$ cat src/rtl/branch_unit_pkg.sv
// Shared definitions for the branch unit: condition codes (also used by the
// decoder) and the condition evaluator for flag-based jumps.
package branch_unit_pkg;

  // Condition codes carried on br_cond. Codes 10-15 behave as COND_NONE.
  localparam logic [3:0] COND_NONE = 4'd0;
  localparam logic [3:0] COND_JMP  = 4'd1;
  localparam logic [3:0] COND_JE   = 4'd2;
  localparam logic [3:0] COND_JNE  = 4'd3;
  localparam logic [3:0] COND_JB   = 4'd4;
  localparam logic [3:0] COND_JAE  = 4'd5;
  localparam logic [3:0] COND_JA   = 4'd6;
  localparam logic [3:0] COND_JBE  = 4'd7;
  localparam logic [3:0] COND_CALL = 4'd8;
  localparam logic [3:0] COND_RET  = 4'd9;

  // True when a plain jump (unconditional or flag-conditional) is taken.
  // CALL and RET redirect through their own paths and return 0 here.
  function automatic logic cond_taken(input logic [3:0] cond,
                                      input logic       zf,
                                      input logic       cf);
    logic taken;
    taken = 1'b0;
    case (cond)
      COND_JMP: taken = 1'b1;
      COND_JE:  taken = zf;
      COND_JNE: taken = !zf;
      COND_JB:  taken = cf;
      COND_JAE: taken = !cf;
      COND_JA:  taken = !cf && !zf;
      COND_JBE: taken = cf || zf;
      default:  taken = 1'b0;
    endcase
    return taken;
  endfunction

endpackage

$ cat src/rtl/branch_unit_return_stack.sv
// Circular return-address stack. Pushing onto a full stack overwrites the
// oldest entry (the write pointer has wrapped onto it) and keeps the count
// saturated; popping an empty stack is ignored. Both cases are flagged
// combinationally so the owner can register an error pulse.
module return_stack #(
  parameter int AW        = 16,
  parameter int RAS_DEPTH = 4
) (
  input  logic          clk,
  input  logic          rst_n,
  input  logic          i_push,
  input  logic          i_pop,
  input  logic [AW-1:0] i_push_data,
  output logic [AW-1:0] o_top,
  output logic          o_empty,
  output logic          o_overflow,
  output logic          o_underflow
);

  localparam int PW = $clog2(RAS_DEPTH);
  localparam int CW = PW + 1;

  logic [AW-1:0] r_mem [RAS_DEPTH];
  logic [PW-1:0] r_ptr;    // next free slot; top of stack is r_ptr-1
  logic [CW-1:0] r_count;

  logic          w_full;
  logic          w_do_pop;
  logic [PW-1:0] w_top_idx;

  assign w_full      = (r_count == CW'(RAS_DEPTH));
  assign o_empty     = (r_count == '0);
  assign w_do_pop    = i_pop && !o_empty;
  assign w_top_idx   = r_ptr - PW'(1);
  assign o_top       = r_mem[w_top_idx];
  assign o_overflow  = i_push && w_full;
  assign o_underflow = i_pop && o_empty;

  // Entry storage: written on push only, so it carries no reset.
  always_ff @(posedge clk) begin
    if (i_push) begin
      r_mem[r_ptr] <= i_push_data;
    end
  end

  // Pointer and occupancy; push takes priority if both were ever requested.
  always_ff @(posedge clk or negedge rst_n) begin
    if (!rst_n) begin
      r_ptr   <= '0;
      r_count <= '0;
    end else if (i_push) begin
      r_ptr <= r_ptr + PW'(1);
      if (!w_full) begin
        r_count <= r_count + CW'(1);
      end
    end else if (w_do_pop) begin
      r_ptr   <= r_ptr - PW'(1);
      r_count <= r_count - CW'(1);
    end
  end

endmodule

$ cat src/rtl/branch_unit.sv
// Branch unit: architectural ZF/CF register, condition evaluation with a
// same-cycle flag bypass, program counter, return-address stack, and the
// registered flush / stack-error pulses sent to fetch and decode.
module branch_unit
  import branch_unit_pkg::*;
#(
  parameter int          AW        = 16,
  parameter int unsigned RESET_PC  = 0,
  parameter int          RAS_DEPTH = 4
) (
  input  logic          clk,
  input  logic          rst_n,
  input  logic          stall,
  input  logic          flag_we,
  input  logic          zf_in,
  input  logic          cf_in,
  input  logic          br_valid,
  input  logic [3:0]    br_cond,
  input  logic [AW-1:0] br_target,
  output logic [AW-1:0] pc,
  output logic          zf,
  output logic          cf,
  output logic          flush,
  output logic          stack_err
);

  logic [AW-1:0] r_pc;
  logic          r_zf;
  logic          r_cf;
  logic          r_flush;
  logic          r_stack_err;

  logic          w_zf_eff;
  logic          w_cf_eff;
  logic          w_is_call;
  logic          w_is_ret;
  logic          w_jump;
  logic          w_push;
  logic          w_pop;
  logic          w_ras_empty;
  logic          w_ras_ovf;
  logic          w_ras_unf;
  logic [AW-1:0] w_ras_top;
  logic [AW-1:0] w_pc_inc;
  logic [AW-1:0] w_pc_next;
  logic          w_redirect;

  // A compare issued in the same cycle as the jump must steer it, so the
  // incoming flags bypass the register while flag_we is high.
  assign w_zf_eff = flag_we ? zf_in : r_zf;
  assign w_cf_eff = flag_we ? cf_in : r_cf;

  assign w_is_call = br_valid && (br_cond == COND_CALL);
  assign w_is_ret  = br_valid && (br_cond == COND_RET);
  assign w_jump    = br_valid && cond_taken(br_cond, w_zf_eff, w_cf_eff);

  // The stack only moves on edges where the pipeline advances.
  assign w_push = !stall && w_is_call;
  assign w_pop  = !stall && w_is_ret;

  assign w_pc_inc = r_pc + AW'(1);

  return_stack #(
    .AW        (AW),
    .RAS_DEPTH (RAS_DEPTH)
  ) u_ras (
    .clk         (clk),
    .rst_n       (rst_n),
    .i_push      (w_push),
    .i_pop       (w_pop),
    .i_push_data (w_pc_inc),
    .o_top       (w_ras_top),
    .o_empty     (w_ras_empty),
    .o_overflow  (w_ras_ovf),
    .o_underflow (w_ras_unf)
  );

  // Next-pc select; any load from br_target or the stack counts as a redirect,
  // even when the target happens to equal pc+1.
  always_comb begin
    w_pc_next  = w_pc_inc;
    w_redirect = 1'b0;
    if (w_jump || w_is_call) begin
      w_pc_next  = br_target;
      w_redirect = 1'b1;
    end else if (w_is_ret && !w_ras_empty) begin
      w_pc_next  = w_ras_top;
      w_redirect = 1'b1;
    end
  end

  // Architectural flag register.
  always_ff @(posedge clk or negedge rst_n) begin
    if (!rst_n) begin
      r_zf <= 1'b0;
      r_cf <= 1'b0;
    end else if (!stall && flag_we) begin
      r_zf <= zf_in;
      r_cf <= cf_in;
    end
  end

  // Program counter; holds during stall.
  always_ff @(posedge clk or negedge rst_n) begin
    if (!rst_n) begin
      r_pc <= AW'(RESET_PC);
    end else if (!stall) begin
      r_pc <= w_pc_next;
    end
  end

  // One-cycle flush and stack-error pulses, suppressed on stalled edges.
  always_ff @(posedge clk or negedge rst_n) begin
    if (!rst_n) begin
      r_flush     <= 1'b0;
      r_stack_err <= 1'b0;
    end else if (stall) begin
      r_flush     <= 1'b0;
      r_stack_err <= 1'b0;
    end else begin
      r_flush     <= w_redirect;
      r_stack_err <= w_ras_ovf || w_ras_unf;
    end
  end

  assign pc        = r_pc;
  assign zf        = r_zf;
  assign cf        = r_cf;
  assign flush     = r_flush;
  assign stack_err = r_stack_err;

endmodule
$ cat config.mk
export PLATFORM = asap7
export DESIGN_NAME = branch_unit
export DESIGN_NICKNAME = d
export VERILOG_FILES = /design/src/rtl/branch_unit_pkg.sv /design/src/rtl/branch_unit_return_stack.sv /design/src/rtl/branch_unit.sv
export SDC_FILE = /design/constraint.sdc
export NUM_CORES = 1
export LEC_CHECK = 0
export ABC_AREA = 1
export BUFFER_PORTS_ARGS = -buffer_cell BUFx2_ASAP7_75t_R
export CAP_MARGIN = 0
export CORE_MARGIN = 2
export CORE_UTILIZATION = 65
export CORNER = BC
export DETAILED_ROUTE_END_ITERATION = 16
export GPL_TIMING_DRIVEN = 0
export PLACE_DENSITY_LB_ADDON = 0.15
export RECOVER_POWER = 25
export SETUP_SLACK_MARGIN = 5.0
export SLEW_MARGIN = 20
export SYNTH_ARGS = -nofsm -noshare
export SYNTH_HDL_FRONTEND = slang
export SYNTH_HIERARCHICAL = 1
export SYNTH_MINIMUM_KEEP_SIZE = 0
export SYNTH_SLANG_ARGS = --single-unit
$ cat constraint.sdc
# times in ps, capacitances in fF
create_clock -name clk -period 660 [get_ports clk]
set_input_delay 66 -clock clk [delete_from_list [all_inputs] [get_ports clk]]
set_output_delay 66 -clock clk [all_outputs]
set_load 0.5 [all_outputs]
; Word level (Yosys, flattened, before mapping)
; Memories as Yosys holds them, arrays and structs flattened.
; Index checks and enable logic that the tools add are counted.
[totals]
inputBits = 27
mem_bits_rw = 64
reg_bits = 25
mem_count = 1
[classes]
eq_ne = 11
n_mux = 16
add_sub_neg = 5
reduce_logical = 21
[memory_table]
columns = name, words, width, rd, rd_clocked_by_memory_dff, write_ports, line_no
row1 = u_ras.r_mem, 4, 16, 1, 0, 1, branch_unit_return_stack.sv:23  ; logic [AW-1:0] r_mem [RAS_DEPTH];
[op_table]
columns = op, count
row1 = $mux W16, 2
row2 = $add A16 B1 Y16 const B, 1
row3 = $eq A4 B3 Y1 const B, 4
row4 = $logic_and A1 B1 Y1, 11
row5 = $mux W3, 3
row6 = $eq A4 B2 Y1 const B, 2
row7 = $eq A4 B4 Y1 const B, 2
row8 = $mux W1, 8
row9 = $pmux W1 S7, 1
row10 = $eq A4 B1 Y1 const B, 1
row11 = $logic_not A1 Y1, 4
row12 = $mux W2, 2
row13 = $add A3 B1 Y3 const B, 1
row14 = $eq A3 B3 Y1 const B, 1
row15 = $logic_not A3 Y1, 1
row16 = $logic_or A1 B1 Y1, 3
row17 = $sub A3 B1 Y3 const B, 1
row18 = $add A2 B1 Y2 const B, 1
row19 = $ne A2 B2 Y1 const B, 1
row20 = $reduce_and A2 Y1, 1
row21 = $reduce_bool A2 Y1, 1
row22 = $sub A2 B1 Y2 const B, 1

; Longest topological paths before layout
; Gate-level depths: netlist of run 1.
[depth]
word_depth = 8
ltp_mapped = 12
ltp_nobuf = 11

; Hierarchy
; Netlist of run 1, hierarchy kept.
[modules_own_cells]
columns = mod, n_inst, seq_area_each_um2, cells_each, area_per_inst_um2
row1 = return_stack, 1, 20.558, 385, 47.677
row2 = branch_unit, 1, 7.582, 270, 31.828

; Least setup slack after synthesis of run 1
; No wires, ideal clock.
[synth_timing]
path_kind = in2reg
startpoint = in stall
endpoint = reg u_ras.r_count[0]
t_required_ps = 645.3
setup_slack_ps = 404.4
path_stages = 9
arrival_ps = 240.9
n_path_buf = 3
path_cell_list = BUFx2 INVx1 BUFx2 AND2x2 BUFx6f NAND2x1 NOR2x2 AOI21x1 XOR2x2
[synth_between]
word_cells_on_any_way = 8
classes_between = eq/ne (1) / mux (1) / reduce/logical (6)
[synth_lines]
columns = element, line_no
row1 = from (decl), branch_unit.sv:13  ; input logic stall,
row2 = $logic_not A1 Y1 (*), -
row3 = $logic_and A1 B1 Y1 (*), branch_unit.sv:58  ; assign w_push = !stall && w_is_call;
row4 = named net w_push, branch_unit.sv:38  ; logic w_push;
row5 = $ne A2 B2 Y1 (no line) / $reduce_bool A2 Y1 (equally long branches), -
row6 = $reduce_and A2 Y1 (no line), -
row7 = to (signal assigned), branch_unit_return_stack.sv:54  ; r_count <= r_count + CW'(1);
row8 = to (signal assigned), branch_unit_return_stack.sv:58  ; r_count <= r_count - CW'(1);
row9 = to (decl), branch_unit_return_stack.sv:25  ; logic [CW-1:0] r_count;
; The timed path passes the listed nets; every way through them passes the cells marked *.
; A chain may end at the register's enable or synchronous reset.

; Worst setup path after layout of run 1
[layout_timing]
startpoint = reg r_pc[0] (netlist: pc[0])
endpoint = mem u_ras.r_mem[3][12]
[layout_between]
elab_chain_len = 1
[layout_lines]
columns = element, line_no
row1 = from (decl), branch_unit.sv:27  ; logic [AW-1:0] r_pc;
row2 = from (signal assigned), branch_unit.sv:106  ; r_pc <= AW'(RESET_PC);
row3 = from (signal assigned), branch_unit.sv:108  ; r_pc <= w_pc_next;
row4 = $add A16 B1 Y16, branch_unit.sv:61  ; assign w_pc_inc = r_pc + AW'(1);
row5 = named net w_pc_inc[12], branch_unit.sv:44  ; logic [AW-1:0] w_pc_inc;
row6 = to (decl), branch_unit_return_stack.sv:23
; The timed path passes the listed nets, and every way through them passes these cells.

==> results.cfg, run 1 <==
[finish]
area_growth_pct = 9.88
final_util = 0.738
nNetsFinal = 759
drive_above_1_share = 0.245
diodes = 0

[floorplan]
core_area_um2 = 118
design.die.area_um2 = 227
die_h_um = 15.1
io_pins = 47
chipWidth_um = 15.1
start_util = 0.672
rows = 40

[global_route]
grt_pass1_vias = 5210
grt_start_max_net_pins = 26
grt_pass1_wl_um = 2540
globalRouteOverflowTotal = 0
track_usage = 0.0854

[worst_setup_path]
worst_setup_path_startpoint = pc[0]$_DFFE_PN0N_
regToRegEndpoint = u_ras/r_mem[3][12]$_DFFE_PP_
crit_type = reg2reg
worstSetupStartpointType = flop
cp_data_arrival_time_ps = 282
rr_worst_depth = 11
cp_max_fo = 4
cp.required_ps = 700
timing.rr.start = pc[0]$_DFFE_PN0N_
cp-end-kind = flop
r2r_setup_slack_ps = 418

[cts]
cts-root-buf = BUFx4
numCtsBuffers = 9
ctsResizeCount = 0
htreeDepth = 3
cts_tree = built
clkTransAtPathRegs_ps = 21
hold_buffers = 0
postCtsSetupBuffers = 0
clk-insertion-delay-late_ps = 49
cts_sinks = 89
cts_max_path_buffers = 2

[logic_synthesis]
yosysTopAreaCellShare = 0.235
synth_seq_cells = 89
yosys-top-cells-area = DFFHQNx1 (23%), DFFASRHQNx1 (12%), NOR2x1 (11%)
syn_inst = 655
yosysWarningCount = 33
synth_most_common_cell = INVx1
synth_cell_types = 32
yosysSeqAreaShare = 0.354
synthTopCellsByCount = INVx1 (132), NOR2x1 (99), DFFHQNx1 (64), AO21x1 (54)
syn-mean-instance-area_um2 = 0.121
yosys.area.top_type = DFFHQNx1
synth_area_um2 = 79.5
synthFlopType = DFFHQNx1
synth-async-reset-ratio = 0.281

[sta]
setup_viol = 0
slew_violations = 0
hold_viol = 0
clock_skew_ps = 3.43
fin_crit_ps = 242
tns_ps = 0
slew_headroom = 0.704
grt_setup_unrepaired = no
layout_worst_path_cycle_share = 0.367
tightestPinTransition_ps = 94.8
fmaxAchievable_mhz = 4130

[detailed_routing]
via_per_inst = 6.63
vias = 5412
firstDrtPassIters = 4
drc_errors = 0
antenna_left = 0
avgRoutedWirePerCell_um = 1.94
drtIter0Drc = 49
wl_um = 1580

[power]
p_leak_uw = 0.0516
ir_worst_vdd_mv = 4.05
power.density_nw_per_um2 = 7800

[job]
drv_cap = 0

[place]
place.gp.congestion = 0.589
port_buffers = 43
place_hpwl_um = 1230

[worst_hold_path]
worst_hold_path_type = in2async

[status]
status = finished clean
-- stage by stage --
stage | power, uW | setup slack, ps | cell area, um2 | hold WS, ps | std cells
floorplan | 530 | 404 | 80.5 | 43.1 | 678
global placement | 573 | 386 | 86.0 | 44.0 | 801
detailed placement | 577 | 384 | 86.0 | 44.0 | 801
CTS | 681 | 421 | 87.4 | 27.9 | 816
global route | 702 | 407 | 87.4 | 26.0 | 816
finish | 681 | 418 | 87.4 | 27.0 | 816
-- where the power goes --
| group | total (uW) | internal [uW] | switching (uW) |
|---|---|---|---|
| clock network | 110 | 41.3 | 69.0 |
| registers | 286 | 260 | 25.9 |
| logic | 285 | 121 | 164 |
-- worst max path at each step --
stage	endpoint	slack [ps]	depth (start not counted)
after detailed placement	u_ras/r_mem[0][8]$_DFFE_PP_	384	8
final	u_ras/r_mem[3][12]$_DFFE_PP_	418	11
after global routing	u_ras/r_mem[3][12]$_DFFE_PP_	407	11
after floorplan	u_ras/r_count[0]$_DFFE_PN0P_	404	9
after CTS	u_ras/r_mem[3][12]$_DFFE_PP_	421	11
after global placement	u_ras/r_mem[0][9]$_DFFE_PP_	386	8
-- final cells by class --
cell class,count,area [um2]
sequential,89,28.1
multi-input combinational,399,41.7
clock buffer,12,1.14
fill,631,31.0
clock inverter,3,0.248
inverter,137,6.12
timing repair buffer,43,3.13
tie,25,1.09
buffer,28,3.43
tap,80,2.33
-- layer usage --
| layer | routed length [um] | global-route usage | vias up |
|---|---|---|---|
| M1 | - | - | 2155 |
| M2 | 576 | 0.186 | 2916 |
| M3 | 831 | 0.187 | 287 |
| M4 | 129 | 0.0160 | 50 |
| M5 | 43 | 0.0224 | 2 |
| M6 | 0 | 0 | 2 |
| M7 | 3 | 0.00126 | - |
-- cell usage in the layout, fill, tap and decap left out --
master	n
DFFASRHQNx1	25
AOI21x1	12
XOR2x1	1
BUFx3	7
INVx2	1
NAND2x2	6
BUFx2	55
AO22x1	32
OR4x1	1
TIEHIx1	25
DFFHQNx1	64
AND4x2	2
BUFx6f	9
BUFx4	9
NAND3x1	5
AO31x2	1
AND3x1	5
OA21x2	9
OAI21x1	50
NOR2x1	99
OR2x2	16
AND2x4	2
AO21x1	54
AO21x2	20
BUFx16f	1
INVx3	6
NOR2x2	14
AND2x2	3
INVx1	132
INVx5	1
BUFx12f	2
XOR2x2	16
NOR3x1	1
NAND2x1	50
-- sequential cells by signal, summed over array words and instances (netlist names) --
name,cells
u_ras/r_ptr,2
cf,1
flush,1
u_ras/r_mem,64
stack_err,1
zf,1
pc,16
u_ras/r_count,3
-- cell families after synthesis --
group	count (synthesis)	synth area share
other	2	0.00110
buffers and inverters	165	0.120
flip-flops	89	0.354
AO/OA/AOI/OAI	178	0.243
AND/OR/NAND/NOR	204	0.247
XOR/XNOR	17	0.0345
-- worst max-delay path: stages (launching register included) --
cell and delay [ps]:
DFFASRHQNx1 54, NOR2x1 25, NAND3x1 29, NOR2x1 23
NAND2x1 20, INVx1 10, NAND2x1 10, NAND2x1 11
INVx1 10, INVx1 16, NOR2x1 10, AO21x1 13
Power figures use the tool's default switching activity.
==> inputs of run 2 (changes only) <==
--- a/config.mk
+++ b/config.mk
@@ -9,7 +9,7 @@
 export BUFFER_PORTS_ARGS = -buffer_cell BUFx2_ASAP7_75t_R
 export CAP_MARGIN = 0
 export CORE_MARGIN = 2
-export CORE_UTILIZATION = 65
+export CORE_UTILIZATION = 61
 export CORNER = BC
 export DETAILED_ROUTE_END_ITERATION = 16
 export GPL_TIMING_DRIVEN = 0
==> constraint.sdc (replaced) <==
# times in ps, capacitances in fF
create_clock -name clk -period 242 [get_ports clk]
set_input_delay 24.2 -clock clk [delete_from_list [all_inputs] [get_ports clk]]
set_output_delay 24.2 -clock clk [all_outputs]
set_load 0.5 [all_outputs]
==> run 2 against run 1 <==
Via count rose by 6.4%. Clock power grew to 3.0 times the previous value. Sequential share of layout area shrank 1.2 points. Fmax increased by 4.3%. Routed wire length grew 5.4%. Critical endpoint is now u_ras/r_mem[1][12]$_DFFE_PP_. Largest power group is now combinational cells. Flip-flop and latch count unchanged. Final cell count grew 5.3%.
==> results.cfg, run 2 (same netlist as run 1, synthesis figures left out) <==
[detailed_routing]
vias = 5758
via_per_inst = 6.70
antenna_left = 0
avgRoutedWirePerCell_um = 1.94
wl_um = 1670
drtIter0Drc = 98
drc_errors = 0
firstDrtPassIters = 2

[sta]
slew_headroom = 0.721
hold_viol = 0
clock_skew_ps = 3.91
slew_violations = 0
tightestPinTransition_ps = 89.2
setup_viol = 0
fmaxAchievable_mhz = 4310
grt_setup_unrepaired = yes
fin_crit_ps = 232
layout_worst_path_cycle_share = 0.960

[cts]
ctsResizeCount = 0
clkTransAtPathRegs_ps = 21
cts_sinks = 89
htreeDepth = 3
cts_max_path_buffers = 2
numCtsBuffers = 9
cts-root-buf = BUFx4
clk-insertion-delay-late_ps = 50
cts_tree = built

[global_route]
grt_start_max_net_pins = 26
track_usage = 0.0840
grt_pass1_wl_um = 2650
grt_pass1_vias = 5433
globalRouteOverflowTotal = 0

[finish]
finalInstanceArea_um2 = 90.9
largest_reg_flops = 64
multi_input_area_um2 = 41.7
nNetsFinal = 799
seq_area_um2 = 28.1
num-fill-cells = 682
final_cells = 859
area_growth_pct = 14.3
drive_above_1_share = 0.284
largest_register = u_ras/r_mem
diodes = 0
final_cell_mix = INVx1 (132), NOR2x1 (99), BUFx2 (88)
final_common_cell = INVx1

[worst_setup_path]
cp_max_fo = 4
r2r_setup_slack_ps = 10
timing.rr.start = pc[0]$_DFFE_PN0N_
rr_worst_depth = 11
cp-end-kind = flop
worstSetupStartpointType = flop
regToRegEndpoint = u_ras/r_mem[1][12]$_DFFE_PP_
cp.required_ps = 283
crit_type = reg2reg
cp_data_arrival_time_ps = 274

[job]
drv_cap = 0

[floorplan]
io_pins = 47
design.die.area_um2 = 238
die_h_um = 15.4
core_area_um2 = 126
start_util = 0.633
rows = 41
chipWidth_um = 15.4

[place]
placed_cells = 803
port_buffers = 43
placed_area_um2 = 86.0
place_hpwl_um = 1260
place.gp.congestion = 0.578

[worst_hold_path]
hold_end = pc[13]$_DFFE_PN0N_
hold_path_depth = 4
worst_hold_path_type = in2reg
min-delay-start = br_target[13]

[power]
p_leak_uw = 0.0539
ir_worst_vdd_mv = 7.34
power.density_nw_per_um2 = 21100

[status]
status = finished clean
-- run 2: cell count changes in the layout (fill, tap and decap cells not counted), sizes merged --
cell	delta
BUF	+39
CKINVDC	+1
INV	+1
-- run 2: worst max path at each step --
| stage | from | to | slack, ps |
|---|---|---|---|
| 3_5_place_dp | pc[0]$_DFFE_PN0N_ | u_ras/r_mem[1][12]$_DFFE_PP_ | -0.4 |
| 4_1_cts | u_ras/r_ptr[0]$_DFFE_PN0P_ | pc[7]$_DFFE_PN0N_ | 10 |
| 3_3_place_gp | pc[0]$_DFFE_PN0N_ | u_ras/r_mem[1][12]$_DFFE_PP_ | 5 |
| 2_1_floorplan | pc[0]$_DFFE_PN0N_ | u_ras/r_mem[1][11]$_DFFE_PP_ | 25 |
| 6_report | pc[0]$_DFFE_PN0N_ | u_ras/r_mem[1][12]$_DFFE_PP_ | 10 |
| 5_1_grt | pc[0]$_DFFE_PN0N_ | u_ras/r_mem[2][12]$_DFFE_PP_ | 4 |
-- run 2: power by group --
| part | leakage, uW | switching [uW] | internal [uW] |
|---|---|---|---|
| clock | 0.00120 | 208 | 124 |
| sequential | 0.0133 | 61.0 | 708 |
| combinational | 0.0394 | 467 | 349 |
-- run 2: repair_timing --
| item | 4_1_cts | 5_1_grt |
|---|---|---|
| cloned | 0 | 0 |
| setup buffers | 2 | 2 |
| endpoints found under the hold margin | 43 | 1 |
| pin swaps | 1 | 1 |
| hold buffers | 35 | 1 |
| endpoints found under the setup margin | 8 | 7 |
-- run 2: metrics by stage --
| stage | hold slack, ps | power, uW | TNS (ps) | utilization | setup slack (ps) |
|---|---|---|---|---|---|
| floorplan | 7.30 | 1450 | 0 | - | 25.0 |
| global placement | 39.7 | 1560 | 0 | 0.685 | 4.96 |
| detailed placement | 40.1 | 1580 | -0.611 | 0.685 | -0.351 |
| CTS | 0.265 | 1900 | 0 | 0.721 | 9.64 |
| global route | -0.251 | 1970 | 0 | 0.724 | 3.61 |
| finish | 0.764 | 1920 | 0 | 0.724 | 9.79 |
-- run 2: critical path: stages (launching register included) --
cell and delay [ps]:
DFFASRHQNx1 53, NOR2x1 24, NAND3x1 25, NOR2x1 19, NAND2x1 19, INVx1 10
NAND2x1 10, NAND2x1 12, INVx1 10, INVx1 16, NOR2x1 11, AO21x2 13
-- run 2: per-layer routing --
metal / track usage / vias to the layer above / wire, um / share of wire
M7: 0 / - / 0 / 0
M6: 0 / 0 / 0 / 0
M5: 0.0190 / 0 / 35 / 0.021
M4: 0.0195 / 50 / 139 / 0.083
M3: 0.184 / 323 / 880 / 0.53
M2: 0.182 / 3148 / 613 / 0.37
M1: - / 2237 / - / -
-- run 2: cell type report --
| type | instances | area share |
|---|---|---|
| multi-input cells | 399 | 0.459 |
| flip-flops and latches | 89 | 0.310 |
| repair buffers | 83 | 0.0679 |
| inverters | 137 | 0.0674 |
| plain buffers | 28 | 0.0377 |
| well taps | 82 | 0.0263 |
| clock buffers | 11 | 0.0127 |
| tie cells | 25 | 0.0120 |
| clock inverters | 5 | 0.00722 |
==> inputs of run 3 (changes only) <==
--- a/config.mk
+++ b/config.mk
@@ -9,7 +9,7 @@
 export BUFFER_PORTS_ARGS = -buffer_cell BUFx2_ASAP7_75t_R
 export CAP_MARGIN = 0
 export CORE_MARGIN = 2
-export CORE_UTILIZATION = 61
+export CORE_UTILIZATION = 40
 export CORNER = BC
 export DETAILED_ROUTE_END_ITERATION = 16
 export GPL_TIMING_DRIVEN = 0
==> run 3 against run 2 <==
Register-to-register slack gained 4 ps. Highest routed layer unchanged. Routed wire length increased by 5.5%. Flip-flop and latch count is the same. Setup slack improved by 3.6 ps. Global-route usage fell by 1.8 points. Cell area up 2.0%. Critical path depth shrank 3. Largest power group unchanged. Largest cell class unchanged. First-iteration DRC count down 4.1%.
==> results.cfg, run 3 (same netlist as run 1, synthesis figures left out) <==
[power]
power.clock.fraction = 0.224
power.density_nw_per_um2 = 22200
p_sw_frac = 0.366
p_sw_uw = 755
p_comb_frac = 0.404
p_leak_uw = 0.0550
power.internal_uw = 1310
ir_worst_vdd_mv = 8.96
power_frac_seq = 0.372

[cts]
htreeDepth = 3
cts_max_path_buffers = 2
clkTransAtPathRegs_ps = 22
cts_sinks = 89
cts-root-buf = BUFx4
clk-insertion-delay-late_ps = 50
numCtsBuffers = 9
cts_tree = built

[worst_hold_path]
hold_end = cf$_DFFE_PN0P_
min-delay-start = cf_in
worst_hold_path_type = in2reg
hold_path_depth = 4

[detailed_routing]
avgRoutedWirePerCell_um = 2.00
drc_errors = 0
wl_m2_um = 737
drtIter0Drc = 94
wl_m3_um = 875
antenna_left = 0
vias = 5578
wl_um = 1760
wl_m4_um = 113
via_per_inst = 6.33
firstDrtPassIters = 3

[worst_setup_path]
crit_slowest_cell = DFFASRHQNx1
rr_worst_depth = 8
crit_chain = NOR2x2 -> BUFx2 -> AO22x1 -> OR2x2 -> AND3x1 -> AO21x1 -> NOR2x1 -> OAI21x1
path_buf_inv = 1
slowest_delay_ps = 66
r2r_setup_slack_ps = 13
timing.rr.start = u_ras/r_ptr[1]$_DFFE_PN0P_
cp_max_fo = 10
regToRegEndpoint = pc[9]$_DFFE_PN0N_
cp.required_ps = 277
critical-path-top-delay-family = simple AND/OR/NAND/NOR gates
crit_type = reg2reg
cp_data_arrival_time_ps = 264
cp-end-kind = flop
worstSetupStartpointType = flop

[sta]
grt_setup_unrepaired = no
fin_crit_ps = 229
slew_violations = 0
layout_worst_path_cycle_share = 0.945
fin_ws_ps = 13.4
slew_headroom = 0.723
clock_skew_ps = 3.93
tns_ps = 0
setup_viol = 0
tightestPinTransition_ps = 88.6
hold_viol = 0
fmaxAchievable_mhz = 4370

[status]
status = finished clean

[place]
port_buffers = 43
placed_cells = 823
place_hpwl_um = 1330
preCtsSetupSlack_ps = -3.08
placed_area_um2 = 86.6
place.gp.congestion = 0.577

[global_route]
grt_pass1_wl_um = 2730
globalRouteOverflowTotal = 0
track_usage = 0.0661
grt_pass1_vias = 5314
grt_start_max_net_pins = 26

[floorplan]
design.die.area_um2 = 328
core_area_um2 = 193
rows = 51
io_pins = 47
die_h_um = 18.1
chipWidth_um = 18.1
start_util = 0.411

[finish]
finalInstanceArea_um2 = 92.7
seq_area_um2 = 28.1
area_growth_pct = 16.6
final_cells = 881
final_common_cell = INVx1
num-fill-cells = 1044
largest_register = u_ras/r_mem
largest_reg_flops = 64
diodes = 0
nNetsFinal = 801
multi_input_area_um2 = 41.9
final_cell_mix = INVx1 (132), NOR2x1 (98), BUFx2 (88)
drive_above_1_share = 0.289

[job]
drv_cap = 0
[run 3: repair_timing]
item | CTS | global route
hold endpoints to repair | 43 | 0
hold buffers | 37 | 0
pin swaps | 1 | 0
setup buffers | 0 | 6
resized for setup | 2 | 0
endpoints found under the setup margin | 9 | 13
[run 3: worst max-delay path by stage]
stage	from	endpoint	slack, ps	depth (start not counted)
after floorplan	pc[0]$_DFFE_PN0N_	u_ras/r_mem[1][11]$_DFFE_PP_	25	9
after global placement	pc[0]$_DFFE_PN0N_	u_ras/r_mem[0][12]$_DFFE_PP_	-3	11
after detailed placement	pc[0]$_DFFE_PN0N_	u_ras/r_mem[0][12]$_DFFE_PP_	-3	11
after CTS	pc[0]$_DFFE_PN0N_	u_ras/r_mem[0][12]$_DFFE_PP_	7	11
after global routing	pc[4]$_DFFE_PN0N_	u_ras/r_mem[0][12]$_DFFE_PP_	5	11
final	u_ras/r_ptr[1]$_DFFE_PN0P_	pc[9]$_DFFE_PN0N_	13	8
[run 3: per-stage QoR]
stage | power (uW) | utilization | hold WS (ps)
after floorplan | 1450 | - | 7.30
after global placement | 1570 | 0.448 | 39.7
after detailed placement | 1580 | 0.448 | 40.1
after CTS | 2050 | 0.477 | 3.24
after global routing | 2120 | 0.479 | 2.98
final | 2060 | 0.479 | 5.43
[run 3: cell type report]
type / instances / share of cell area
multi-input combinational: 399 / 0.452
sequential: 89 / 0.304
timing repair buffer: 86 / 0.0692
inverter: 137 / 0.0661
buffer: 27 / 0.0362
tap: 102 / 0.0321
clock buffer: 12 / 0.0219
tie: 25 / 0.0118
clock inverter: 4 / 0.00677
[run 3: power by group through the flow]
stage                     combinational [uW]  clock (uW)  sequential (uW)
after floorplan                          653           0              793
after global placement                   776           0              799
after detailed placement                 783           0              800
after CTS                                803         464              779
after global routing                     874         478              772
final                                    832         461              767
[run 3: metal layers]
metal	global-route usage	vias up	share of wire
M1	-	2240	-
M2	0.155	3063	0.42
M3	0.135	237	0.50
M4	0.0176	38	0.064
M5	0.0127	0	0.019
M6	0	0	0
M7	0	-	0
[run 3: worst min-delay path, delay by kind of cell]
family                 cells  cell delay [ps]
buffers and inverters      2               23
AOI/OAI and AO/OA          1               13
and+or+nand+nor            1                9
